<file path="src/rtl/uart_sample_packetizer.sv">
// uart_sample_packetizer: FIFO-buffered sample framer that feeds a UART byte transmitter.
// Define UART_PKT_CHECKSUM_EN to append an XOR checksum byte to every frame.
module uart_sample_packetizer #(
    parameter int         SAMPLE_WIDTH = 16,
    parameter int         FIFO_DEPTH   = 16,
    parameter logic [7:0] SYNC_BYTE    = 8'hA5
) (
    input  logic                        clk_in,
    input  logic                        rst_n_in,
    input  logic [SAMPLE_WIDTH-1:0]     sample_in,
    input  logic                        sample_valid_in,
    output logic                        sample_ready_out,
    input  logic                        busy_in,
    output logic                        trigger_out,
    output logic [7:0]                  data_byte_out,
    output logic [$clog2(FIFO_DEPTH):0] fifo_count_out,
    output logic [15:0]                 drop_count_out
);

    localparam int NBYTES = (SAMPLE_WIDTH + 7) / 8;
    localparam int SW8    = 8 * NBYTES;
    localparam int PTR_W  = $clog2(FIFO_DEPTH);
    localparam int CNT_W  = PTR_W + 1;
`ifdef UART_PKT_CHECKSUM_EN
    localparam int FRAME_LEN = NBYTES + 2;
`else
    localparam int FRAME_LEN = NBYTES + 1;
`endif
    localparam int IDX_W = $clog2(FRAME_LEN + 1);

    localparam logic [IDX_W-1:0] LAST_IDX = IDX_W'(FRAME_LEN - 1);
    localparam logic [CNT_W-1:0] FULL_CNT = CNT_W'(FIFO_DEPTH);

    typedef enum logic [1:0] {
        ST_IDLE,
        ST_LOAD,
        ST_WAIT_HI,
        ST_WAIT_LO
    } state_e;

    // FIFO storage and bookkeeping
    logic [SAMPLE_WIDTH-1:0] mem_q [FIFO_DEPTH];
    logic [PTR_W-1:0]        wr_ptr_q;
    logic [PTR_W-1:0]        rd_ptr_q;
    logic [CNT_W-1:0]        count_q;
    logic [CNT_W-1:0]        count_d;
    logic [15:0]             drop_q;
    logic [15:0]             drop_d;
    logic                    push;
    logic                    pop;
    logic                    drop;

    // Framer state
    state_e                  state_q;
    state_e                  state_d;
    logic [IDX_W-1:0]        idx_q;
    logic [IDX_W-1:0]        idx_d;
    logic [SW8-1:0]          shift_q;
    logic [SW8-1:0]          shift_d;
    logic                    trig_q;
    logic                    trig_d;
    logic [7:0]              data_q;
    logic [7:0]              data_d;
    logic [7:0]              frame_byte;
`ifdef UART_PKT_CHECKSUM_EN
    logic [7:0]              csum_q;
    logic [7:0]              csum_d;
`endif

    assign sample_ready_out = (count_q != FULL_CNT);
    assign trigger_out      = trig_q;
    assign data_byte_out    = data_q;
    assign fifo_count_out   = count_q;
    assign drop_count_out   = drop_q;

    // FIFO push/pop/drop decisions; a pop frees a slot for a same-cycle push
    always_comb begin
        pop     = (state_q == ST_IDLE) && (count_q != '0) && !busy_in;
        push    = sample_valid_in && ((count_q != FULL_CNT) || pop);
        drop    = sample_valid_in && !push;
        count_d = count_q;
        if (push && !pop) begin
            count_d = count_q + CNT_W'(1);
        end else if (!push && pop) begin
            count_d = count_q - CNT_W'(1);
        end
        drop_d = drop_q;
        if (drop && (drop_q != 16'hFFFF)) begin
            drop_d = drop_q + 16'd1;
        end
    end

    // Sample storage; contents are don't-care once the pointers are reset
    always_ff @(posedge clk_in) begin
        if (push) begin
            mem_q[wr_ptr_q] <= sample_in;
        end
    end

    // FIFO pointers, occupancy and saturating drop counter
    always_ff @(posedge clk_in or negedge rst_n_in) begin
        if (!rst_n_in) begin
            wr_ptr_q <= '0;
            rd_ptr_q <= '0;
            count_q  <= '0;
            drop_q   <= '0;
        end else begin
            if (push) begin
                wr_ptr_q <= wr_ptr_q + PTR_W'(1);
            end
            if (pop) begin
                rd_ptr_q <= rd_ptr_q + PTR_W'(1);
            end
            count_q <= count_d;
            drop_q  <= drop_d;
        end
    end

    // Current frame byte: sync, sample bytes MSB-first, then optional checksum
    always_comb begin
        frame_byte = shift_q[SW8-1 -: 8];
        if (idx_q == '0) begin
            frame_byte = SYNC_BYTE;
        end
`ifdef UART_PKT_CHECKSUM_EN
        else if (idx_q == LAST_IDX) begin
            frame_byte = csum_q;
        end
`endif
    end

    // Framer next-state: pop, trigger one byte, wait for busy to rise then fall
    always_comb begin
        state_d = state_q;
        idx_d   = idx_q;
        shift_d = shift_q;
        trig_d  = 1'b0;
        data_d  = data_q;
`ifdef UART_PKT_CHECKSUM_EN
        csum_d  = csum_q;
`endif
        unique case (state_q)
            ST_IDLE: begin
                if (pop) begin
                    shift_d = SW8'(mem_q[rd_ptr_q]);
                    idx_d   = '0;
`ifdef UART_PKT_CHECKSUM_EN
                    csum_d  = '0;
`endif
                    state_d = ST_LOAD;
                end
            end
            ST_LOAD: begin
                if (!busy_in) begin
                    data_d  = frame_byte;
                    trig_d  = 1'b1;
`ifdef UART_PKT_CHECKSUM_EN
                    csum_d  = csum_q ^ frame_byte;
`endif
                    if (idx_q != '0) begin
                        shift_d = shift_q << 8;
                    end
                    state_d = ST_WAIT_HI;
                end
            end
            ST_WAIT_HI: begin
                if (busy_in) begin
                    state_d = ST_WAIT_LO;
                end
            end
            ST_WAIT_LO: begin
                if (!busy_in) begin
                    if (idx_q == LAST_IDX) begin
                        state_d = ST_IDLE;
                    end else begin
                        idx_d   = idx_q + IDX_W'(1);
                        state_d = ST_LOAD;
                    end
                end
            end
            default: begin
                state_d = ST_IDLE;
            end
        endcase
    end

    // Framer registers
    always_ff @(posedge clk_in or negedge rst_n_in) begin
        if (!rst_n_in) begin
            state_q <= ST_IDLE;
            idx_q   <= '0;
            shift_q <= '0;
            trig_q  <= 1'b0;
            data_q  <= 8'h00;
`ifdef UART_PKT_CHECKSUM_EN
            csum_q  <= 8'h00;
`endif
        end else begin
            state_q <= state_d;
            idx_q   <= idx_d;
            shift_q <= shift_d;
            trig_q  <= trig_d;
            data_q  <= data_d;
`ifdef UART_PKT_CHECKSUM_EN
            csum_q  <= csum_d;
`endif
        end
    end

endmodule

</file>
<file path="config.mk">
export PLATFORM = ihp-sg13g2
export DESIGN_NAME = uart_sample_packetizer
export DESIGN_NICKNAME = d
export VERILOG_FILES = /design/src/rtl/uart_sample_packetizer.sv
export SDC_FILE = /design/constraint.sdc
export NUM_CORES = 1
export LEC_CHECK = 0
export BUFFER_PORTS_ARGS = -buffer_cell sg13g2_buf_2
export CAP_MARGIN = 20
export CELL_PAD_IN_SITES_DETAIL_PLACEMENT = 0
export CELL_PAD_IN_SITES_GLOBAL_PLACEMENT = 2
export CORE_MARGIN = 20
export CORE_UTILIZATION = 30
export DETAILED_ROUTE_END_ITERATION = 7
export PLACE_DENSITY = 0.65
export SYNTH_ARGS = -nofsm -noshare
export SYNTH_HDL_FRONTEND = slang
export SYNTH_SLANG_ARGS = --single-unit
</file>
<file path="constraint.sdc">
create_clock -name clk_in -period 2.8 [get_ports clk_in]
set_clock_uncertainty 0.1 [all_clocks]
set_input_delay 0.42 -clock clk_in [delete_from_list [all_inputs] [get_ports clk_in]]
set_output_delay 0.42 -clock clk_in [all_outputs]
set_load 0.03 [all_outputs]
</file>
==> out/qor.yml, run 1 <==
outcome: "complete, no violations"
syn_inst: 1026
clk_latency_ns: 0.27
hold_viol: 0
arrival_ns: 2.15
clock_path_buffers: 3
place_congestion: 0.487
coreArea_um2: 88000
hold_path_class: "reg -> reg"
wl_per_cell_um: 35.6
grt_pass1_wl_um: 73000
leakagePower_nw: 3770
die_h_um: 339
route.metal3.wl_um: 23000
grt-ovfl-total: 0
viasPerCell: 5.99
wl_metal4_um: 600
syn_avg_cell_area_um2: 26.1
clock-root-buffer: "buf_16"
h-tree-depth: 3
taps: 0
final_cell_mix: "dfrbpq_1, mux2_1, tiehi"
fin_crit_sh: 0.750
cts_setup_buffers: 0
drive_above_1_share: 0.0862
cp_max_fo: 8
initial_core_util: 0.304
drc: 0
path_class: "reg -> reg"
dr.first_iter.drc_count: 297
dp_hpwl_um: 35900
required_ns: 2.85
dpl_cell_area_um2: 28500
synthesis.area_um2: 26800
power_density_nw_per_um2: 583
wl_metal2_um: 25500
die_area_um2: 115000
rsz0062_at_grt: "no"
finalSetupTns_ns: 0
setup_violations: 0
r2r_slack_ns: 0.70
ys_seq_area_frac: 0.575
rows: 78
via_count: 8276
drv_fanout: 0
start_kind: "register"
total_power_mw: 18.0
vdd_ir_drop_max_mv: 4.66
ys_ff_latch: 314
clkSinkCount: 314
crit_path_end_kind: "register"
grt_max_degree: 9
synth_cell_types: 36
antennaDiodeCount: 0
slew_headroom: 0.808
chipWidth_um: 339
cts_resized: 0
final_common_cell: "dfrbpq_1"
area_growth_pct: 15.0
antenna_found_initial: 0
fmax_mhz: 477
routed_wl_um: 49100
hold_buffers: 0
layout_min_cycle_time_ns: 2.10
final_nets: 1402
place.port_buffers: 50
grt_use_total: 0.0558
maxSlewViolCount: 0
clk_pin_slew_worst_paths_ns: 0.03
final_cell_area_um2: 30800
first_global_vias: 9340
ant_nets: 0
cts_buffers: 49
yosysWarnings: 1
dr.pass1.iters: 4
ios: 51
cts_tree: "built"
max_slew.worst_pin.slew_ns: 0.482
maxCapViolCount: 0
critical path: stages (launching register included):
cell and delay (ns):
dfrbpq_1 0.24, nor4_2 0.33, nand3_1 0.23, buf_1 0.18, and3_2 0.15, nand2_1 0.27, buf_1 0.27, mux2_1 0.21
final timing paths:
path,from,to,cells past startpoint
min reg2reg,data_byte_out[7],data_byte_out[7],2
max in group asynchronous,rst_n_in,rd_ptr_q[0],4
min,data_byte_out[7],data_byte_out[7],2
max reg2reg,fifo_count_out[0],mem_q[3][15],7
min in group asynchronous,rst_n_in,drop_count_out[12],1
max,fifo_count_out[0],mem_q[3][15],7
synth_stat cells:
cell,count,share of area
or4_1,1,0.00054
dfrbpq_1,314,0.57
inv_1,16,0.0033
o21ai_1,11,0.0037
mux4_1,62,0.088
a221oi_1,3,0.0016
or2_1,2,0.00068
nand4_1,8,0.0033
nor4_2,1,0.00081
or3_1,1,0.00047
nor3_2,1,0.00061
buf_1,56,0.015
xor2_1,7,0.0038
xnor2_1,13,0.0070
buf_2,18,0.0061
buf_8,14,0.012
and3_1,5,0.0024
and4_1,7,0.0038
mux2_1,283,0.19
nand3b_1,2,0.00095
nor2_1,22,0.0060
nor2b_1,10,0.0034
a21oi_1,29,0.0098
nor3_1,10,0.0034
and3_2,1,0.00047
nand2b_1,10,0.0034
nand3_1,10,0.0034
buf_4,22,0.012
a22oi_1,21,0.0085
tiehi,1,0.00027
nor4_1,1,0.00041
buf_16,4,0.0068
and2_1,8,0.0027
a21o_1,19,0.0090
nand2_2,4,0.0016
nand2_1,29,0.0079
metal layers:
| metal | global-route usage | part of all wire | up-vias |
|---|---|---|---|
| Metal1 | - | - | 4471 |
| Metal2 | 0.132 | 0.52 | 3768 |
| Metal3 | 0.0946 | 0.47 | 37 |
| Metal4 | 0 | 0.012 | 0 |
| Metal5 | 0 | 0 | - |
cell type report:
| cell class | instances | area, um^2 |
|---|---|---|
| timing repair buffer | 164 | 1310 |
| tie | 256 | 1860 |
| fill | 5437 | 57200 |
| clock buffer | 50 | 2270 |
| sequential | 314 | 15400 |
| inverter | 16 | 87.1 |
| multi-input combinational | 581 | 9900 |
where the power goes:
part | switching (mW) | internal [mW] | total (mW)
sequential | 0.780 | 8.87 | 9.65
clock | 1.35 | 2.60 | 3.95
combinational | 1.72 | 2.63 | 4.35
total | 3.85 | 14.1 | 18.0
logic make-up after synthesis:
logic type / after synthesis / synth area share
AO/OA/AOI/OAI: 83 / 0.0327
XOR/XNOR: 20 / 0.0108
buffers and inverters: 130 / 0.0556
flip-flops: 314 / 0.575
multiplexers: 345 / 0.280
other: 1 / 0.000271
AND/OR/NAND/NOR: 133 / 0.0461
flip-flops by register name, summed over array words and instances (netlist names):
register / cells
trigger_out: 1
state_q: 2
shift_q: 16
idx_q: 2
mem_q: 256
data_byte_out: 8
rd_ptr_q: 4
wr_ptr_q: 4
drop_count_out: 16
fifo_count_out: 5
per-stage QoR:
step	setup WS [ns]	hold slack, ns	util	std cells
2_1_floorplan	1.10	0.175	-	1281
3_3_place_gp	0.569	0.180	0.324	1331
3_5_place_dp	0.558	0.181	0.324	1331
4_1_cts	0.652	0.188	0.350	1381
5_1_grt	0.470	0.207	0.350	1381
6_report	0.701	0.186	0.350	1381
(Power assumes the default switching activity.)
==> inputs of run 2 (changes only) <==
ABC_AREA = 1   (was not set)
PLACE_DENSITY = 0.73   (was 0.65)
clock period = 1.7 ns   (was 2.8 ns; I/O delays follow)
==> out/qor.yml, run 2 <==
ant_nets: 0  # unchanged
clkSinkCount: 314  # unchanged
layout_min_cycle_time_ns: 1.62  # -0.477 ns
syn_avg_cell_area_um2: 16.3  # -37%
clk_latency_ns: 0.27  # about the same
fmax_mhz: 617  # +29%
cpPeakStageDelay_ns: 0.20  # -0.13 ns
rows: 78  # unchanged
worstRegToRegCells: 13  # +6
grt_use_total: 0.0687  # +0.0130
synth_area_leaders: "dfrbpq_1, o21ai_1, nand2_1"
chipWidth_um: 338  # -0.28%
yosys.area.top_type: "dfrbpq_1"
maxSlewViolCount: 0  # unchanged
start_kind: "register"
cts_tree: "built"
dominantRegCellSynth: "dfrbpq_1"
r2r-start: "drop_count_out[2]"
r2r_slack_ns: 0.08  # -0.62 ns
drc: 0  # unchanged
vdd_ir_drop_max_mv: 14.8  # +220%
hold_path_class: "in -> reg"
path_cells: "inv_1, nor3_2, nand4_1, buf_2, nor3_2, nand3_1, nor3_2, nand3_1, buf_1, nand2_2, buf_1, nand2_2, nand2_2"
path_class: "reg -> reg"
clock-root-buffer: "buf_16"
dr.first_iter.drc_count: 501  # +69%
pre_cts_slack_ns: -0.102  # -0.660 ns
max_slew.worst_pin.slew_ns: 0.360  # -0.122 ns
route.metal3.wl_um: 29000  # +26%
crit_path_end_kind: "register"
dp_cells: 2049  # +54%
hold_viol: 0  # unchanged
coreArea_um2: 87700  # -0.32%
cts_buffers: 49  # unchanged
grt_pass1_wl_um: 90200  # +23%
setup_violations: 0  # unchanged
cp_max_fo: 5  # -3
final_common_cell: "nand2_1"
wl_metal4_um: 1140  # +89%
syn_inst: 1628  # +59%
die_h_um: 338  # -0.28%
ios: 51  # unchanged
finalSetupTns_ns: 0  # unchanged
largest_reg_flops: 256  # unchanged
grt-ovfl-total: 0  # unchanged
min_path_cells: 3  # +1
die_area_um2: 114000  # -0.57%
busiest_layer: "Metal2"
wl_per_cell_um: 28.3  # -20%
area_growth_pct: 23.2
taps: 0  # unchanged
slowest_stage: "dfrbpq_2"
clock_path_buffers: 3  # unchanged
clk_pin_slew_worst_paths_ns: 0.03  # about the same
dpl_cell_area_um2: 30100  # +5.6%
startpoint: "drop_count_out[2]"
dp_hpwl_um: 45600  # +27%
finalCoreUtilization: 0.373  # +0.0236
required_ns: 1.76  # -1.09 ns
total_power_mw: 29.5  # +65%
drive_above_1_share: 0.116  # +0.0300
synth.most_common_cell: "dfrbpq_1"
leakagePower_nw: 3610  # -4.3%
whs_endpoint: "mem_q[9][3]"
power_density_nw_per_um2: 901  # +55%
reg2reg_to: "drop_count_out[10]"
antenna_found_initial: 0  # unchanged
fin_crit_sh: 0.954  # +0.204
initial_core_util: 0.303  # -0.000983
whs_ns: 0.0970  # -0.0887 ns
yosysWarnings: 1  # unchanged
grt_util_metal4: 0.000932  # +0.000932
arrival_ns: 1.68  # -0.47 ns
first_global_vias: 12500  # +34%
place.port_buffers: 50  # unchanged
top_register: "mem_q"
outcome: "complete, no violations"
layout_setup_ws_ns: 0.0784  # -0.623 ns
synth_top_cell_area_share: 0.578  # +0.00374
worstHoldStart: "sample_in[3]"
routed_wl_um: 60200  # +23%
ys_seq_area_frac: 0.578  # +0.00374
maxCapViolCount: 0  # unchanged
final_cell_area_um2: 32800  # +6.4%
place_congestion: 0.458  # -6.1%
metal2_usage: 0.155  # +0.0230
synthesis.area_um2: 26600  # -0.64%
final_nets: 2148  # +53%
grt_max_degree: 9  # unchanged
final_cell_mix: "nand2_1, dfrbpq_1, o21ai_1"
h-tree-depth: 3  # unchanged
viasPerCell: 5.65  # -5.7%
dr.pass1.iters: 6  # +2
drv_fanout: 0  # unchanged
fin_cells: 2127  # +54%
slew_headroom: 0.856  # +0.0487
antennaDiodeCount: 0  # unchanged
netlist_top_cells_count: "dfrbpq_1, nand2_1, o21ai_1, nand3_1, nand2b_1"
ys_ff_latch: 314  # unchanged
wl_metal2_um: 30100  # +18%
global_route.usage.metal3: 0.122  # +0.0273
synth_cell_types: 30  # -17%
via_count: 12000  # +45%
==> run 2: cell count changes after synthesis, sizes merged, moves of 23 or more <==
cell,delta
a22oi,+23
a21oi,+46
mux4,-62
nand2,+301
inv,+49
nand3,+136
nand2b,+104
o21ai,+283
mux2,-282
==> run 2: final cells by class <==
| class | count | area (um^2) |
|---|---|---|
| clock buffer | 50 | 2270 |
| timing repair buffer | 327 | 3060 |
| multi-input combinational | 1115 | 9830 |
| inverter | 65 | 359 |
| tie | 256 | 1860 |
| sequential | 314 | 15400 |
| fill | 5577 | 55000 |
==> run 2: critical path, delay by kind of cell, from the launching register on <==
kind                   cells  cell delay (ns)
buffers and inverters      4             0.38
flip-flops                 1             0.20
AND/OR/NAND/NOR            9             0.82
==> run 2: power by group <==
| part | switching (mW) | internal [mW] | total, mW |
|---|---|---|---|
| registers | 1.06 | 14.3 | 15.3 |
| clock network | 2.26 | 4.28 | 6.54 |
| logic | 4.59 | 3.07 | 7.66 |
==> run 2: cell families after synthesis <==
family                 count (synthesis)  synth area share
multiplexers                           1          0.000682
AND/OR/NAND/NOR                      668             0.207
other                                  1          0.000273
XOR/XNOR                              14           0.00764
flip-flops                           314             0.578
AO/OA/AOI/OAI                        432             0.153
buffers and inverters                198            0.0529
==> run 2: worst max path at each step <==
stage                    endpoint  cells past startpoint
2_1_floorplan   drop_count_out[4]                     12
3_3_place_gp           shift_q[9]                     10
3_5_place_dp         mem_q[5][12]                     10
4_1_cts               mem_q[2][9]                     13
5_1_grt         drop_count_out[2]                     13
6_report       drop_count_out[10]                     13
==> run 2: per-layer routing <==
| layer | up-vias | part of all wire |
|---|---|---|
| Metal1 | 6462 | - |
| Metal2 | 5424 | 0.50 |
| Metal3 | 136 | 0.48 |
| Metal4 | 0 | 0.019 |
| Metal5 | - | 0 |
==> run 2: what timing repair did <==
| item | CTS | global route |
|---|---|---|
| resized for setup | 7 | 24 |
| endpoints found under the setup margin | 29 | 207 |
| setup buffers | 3 | 24 |
| gates cloned | 0 | 0 |
| hold endpoints to repair | 1 | 0 |
| hold buffers | 1 | 0 |
| pin swaps | 2 | 7 |
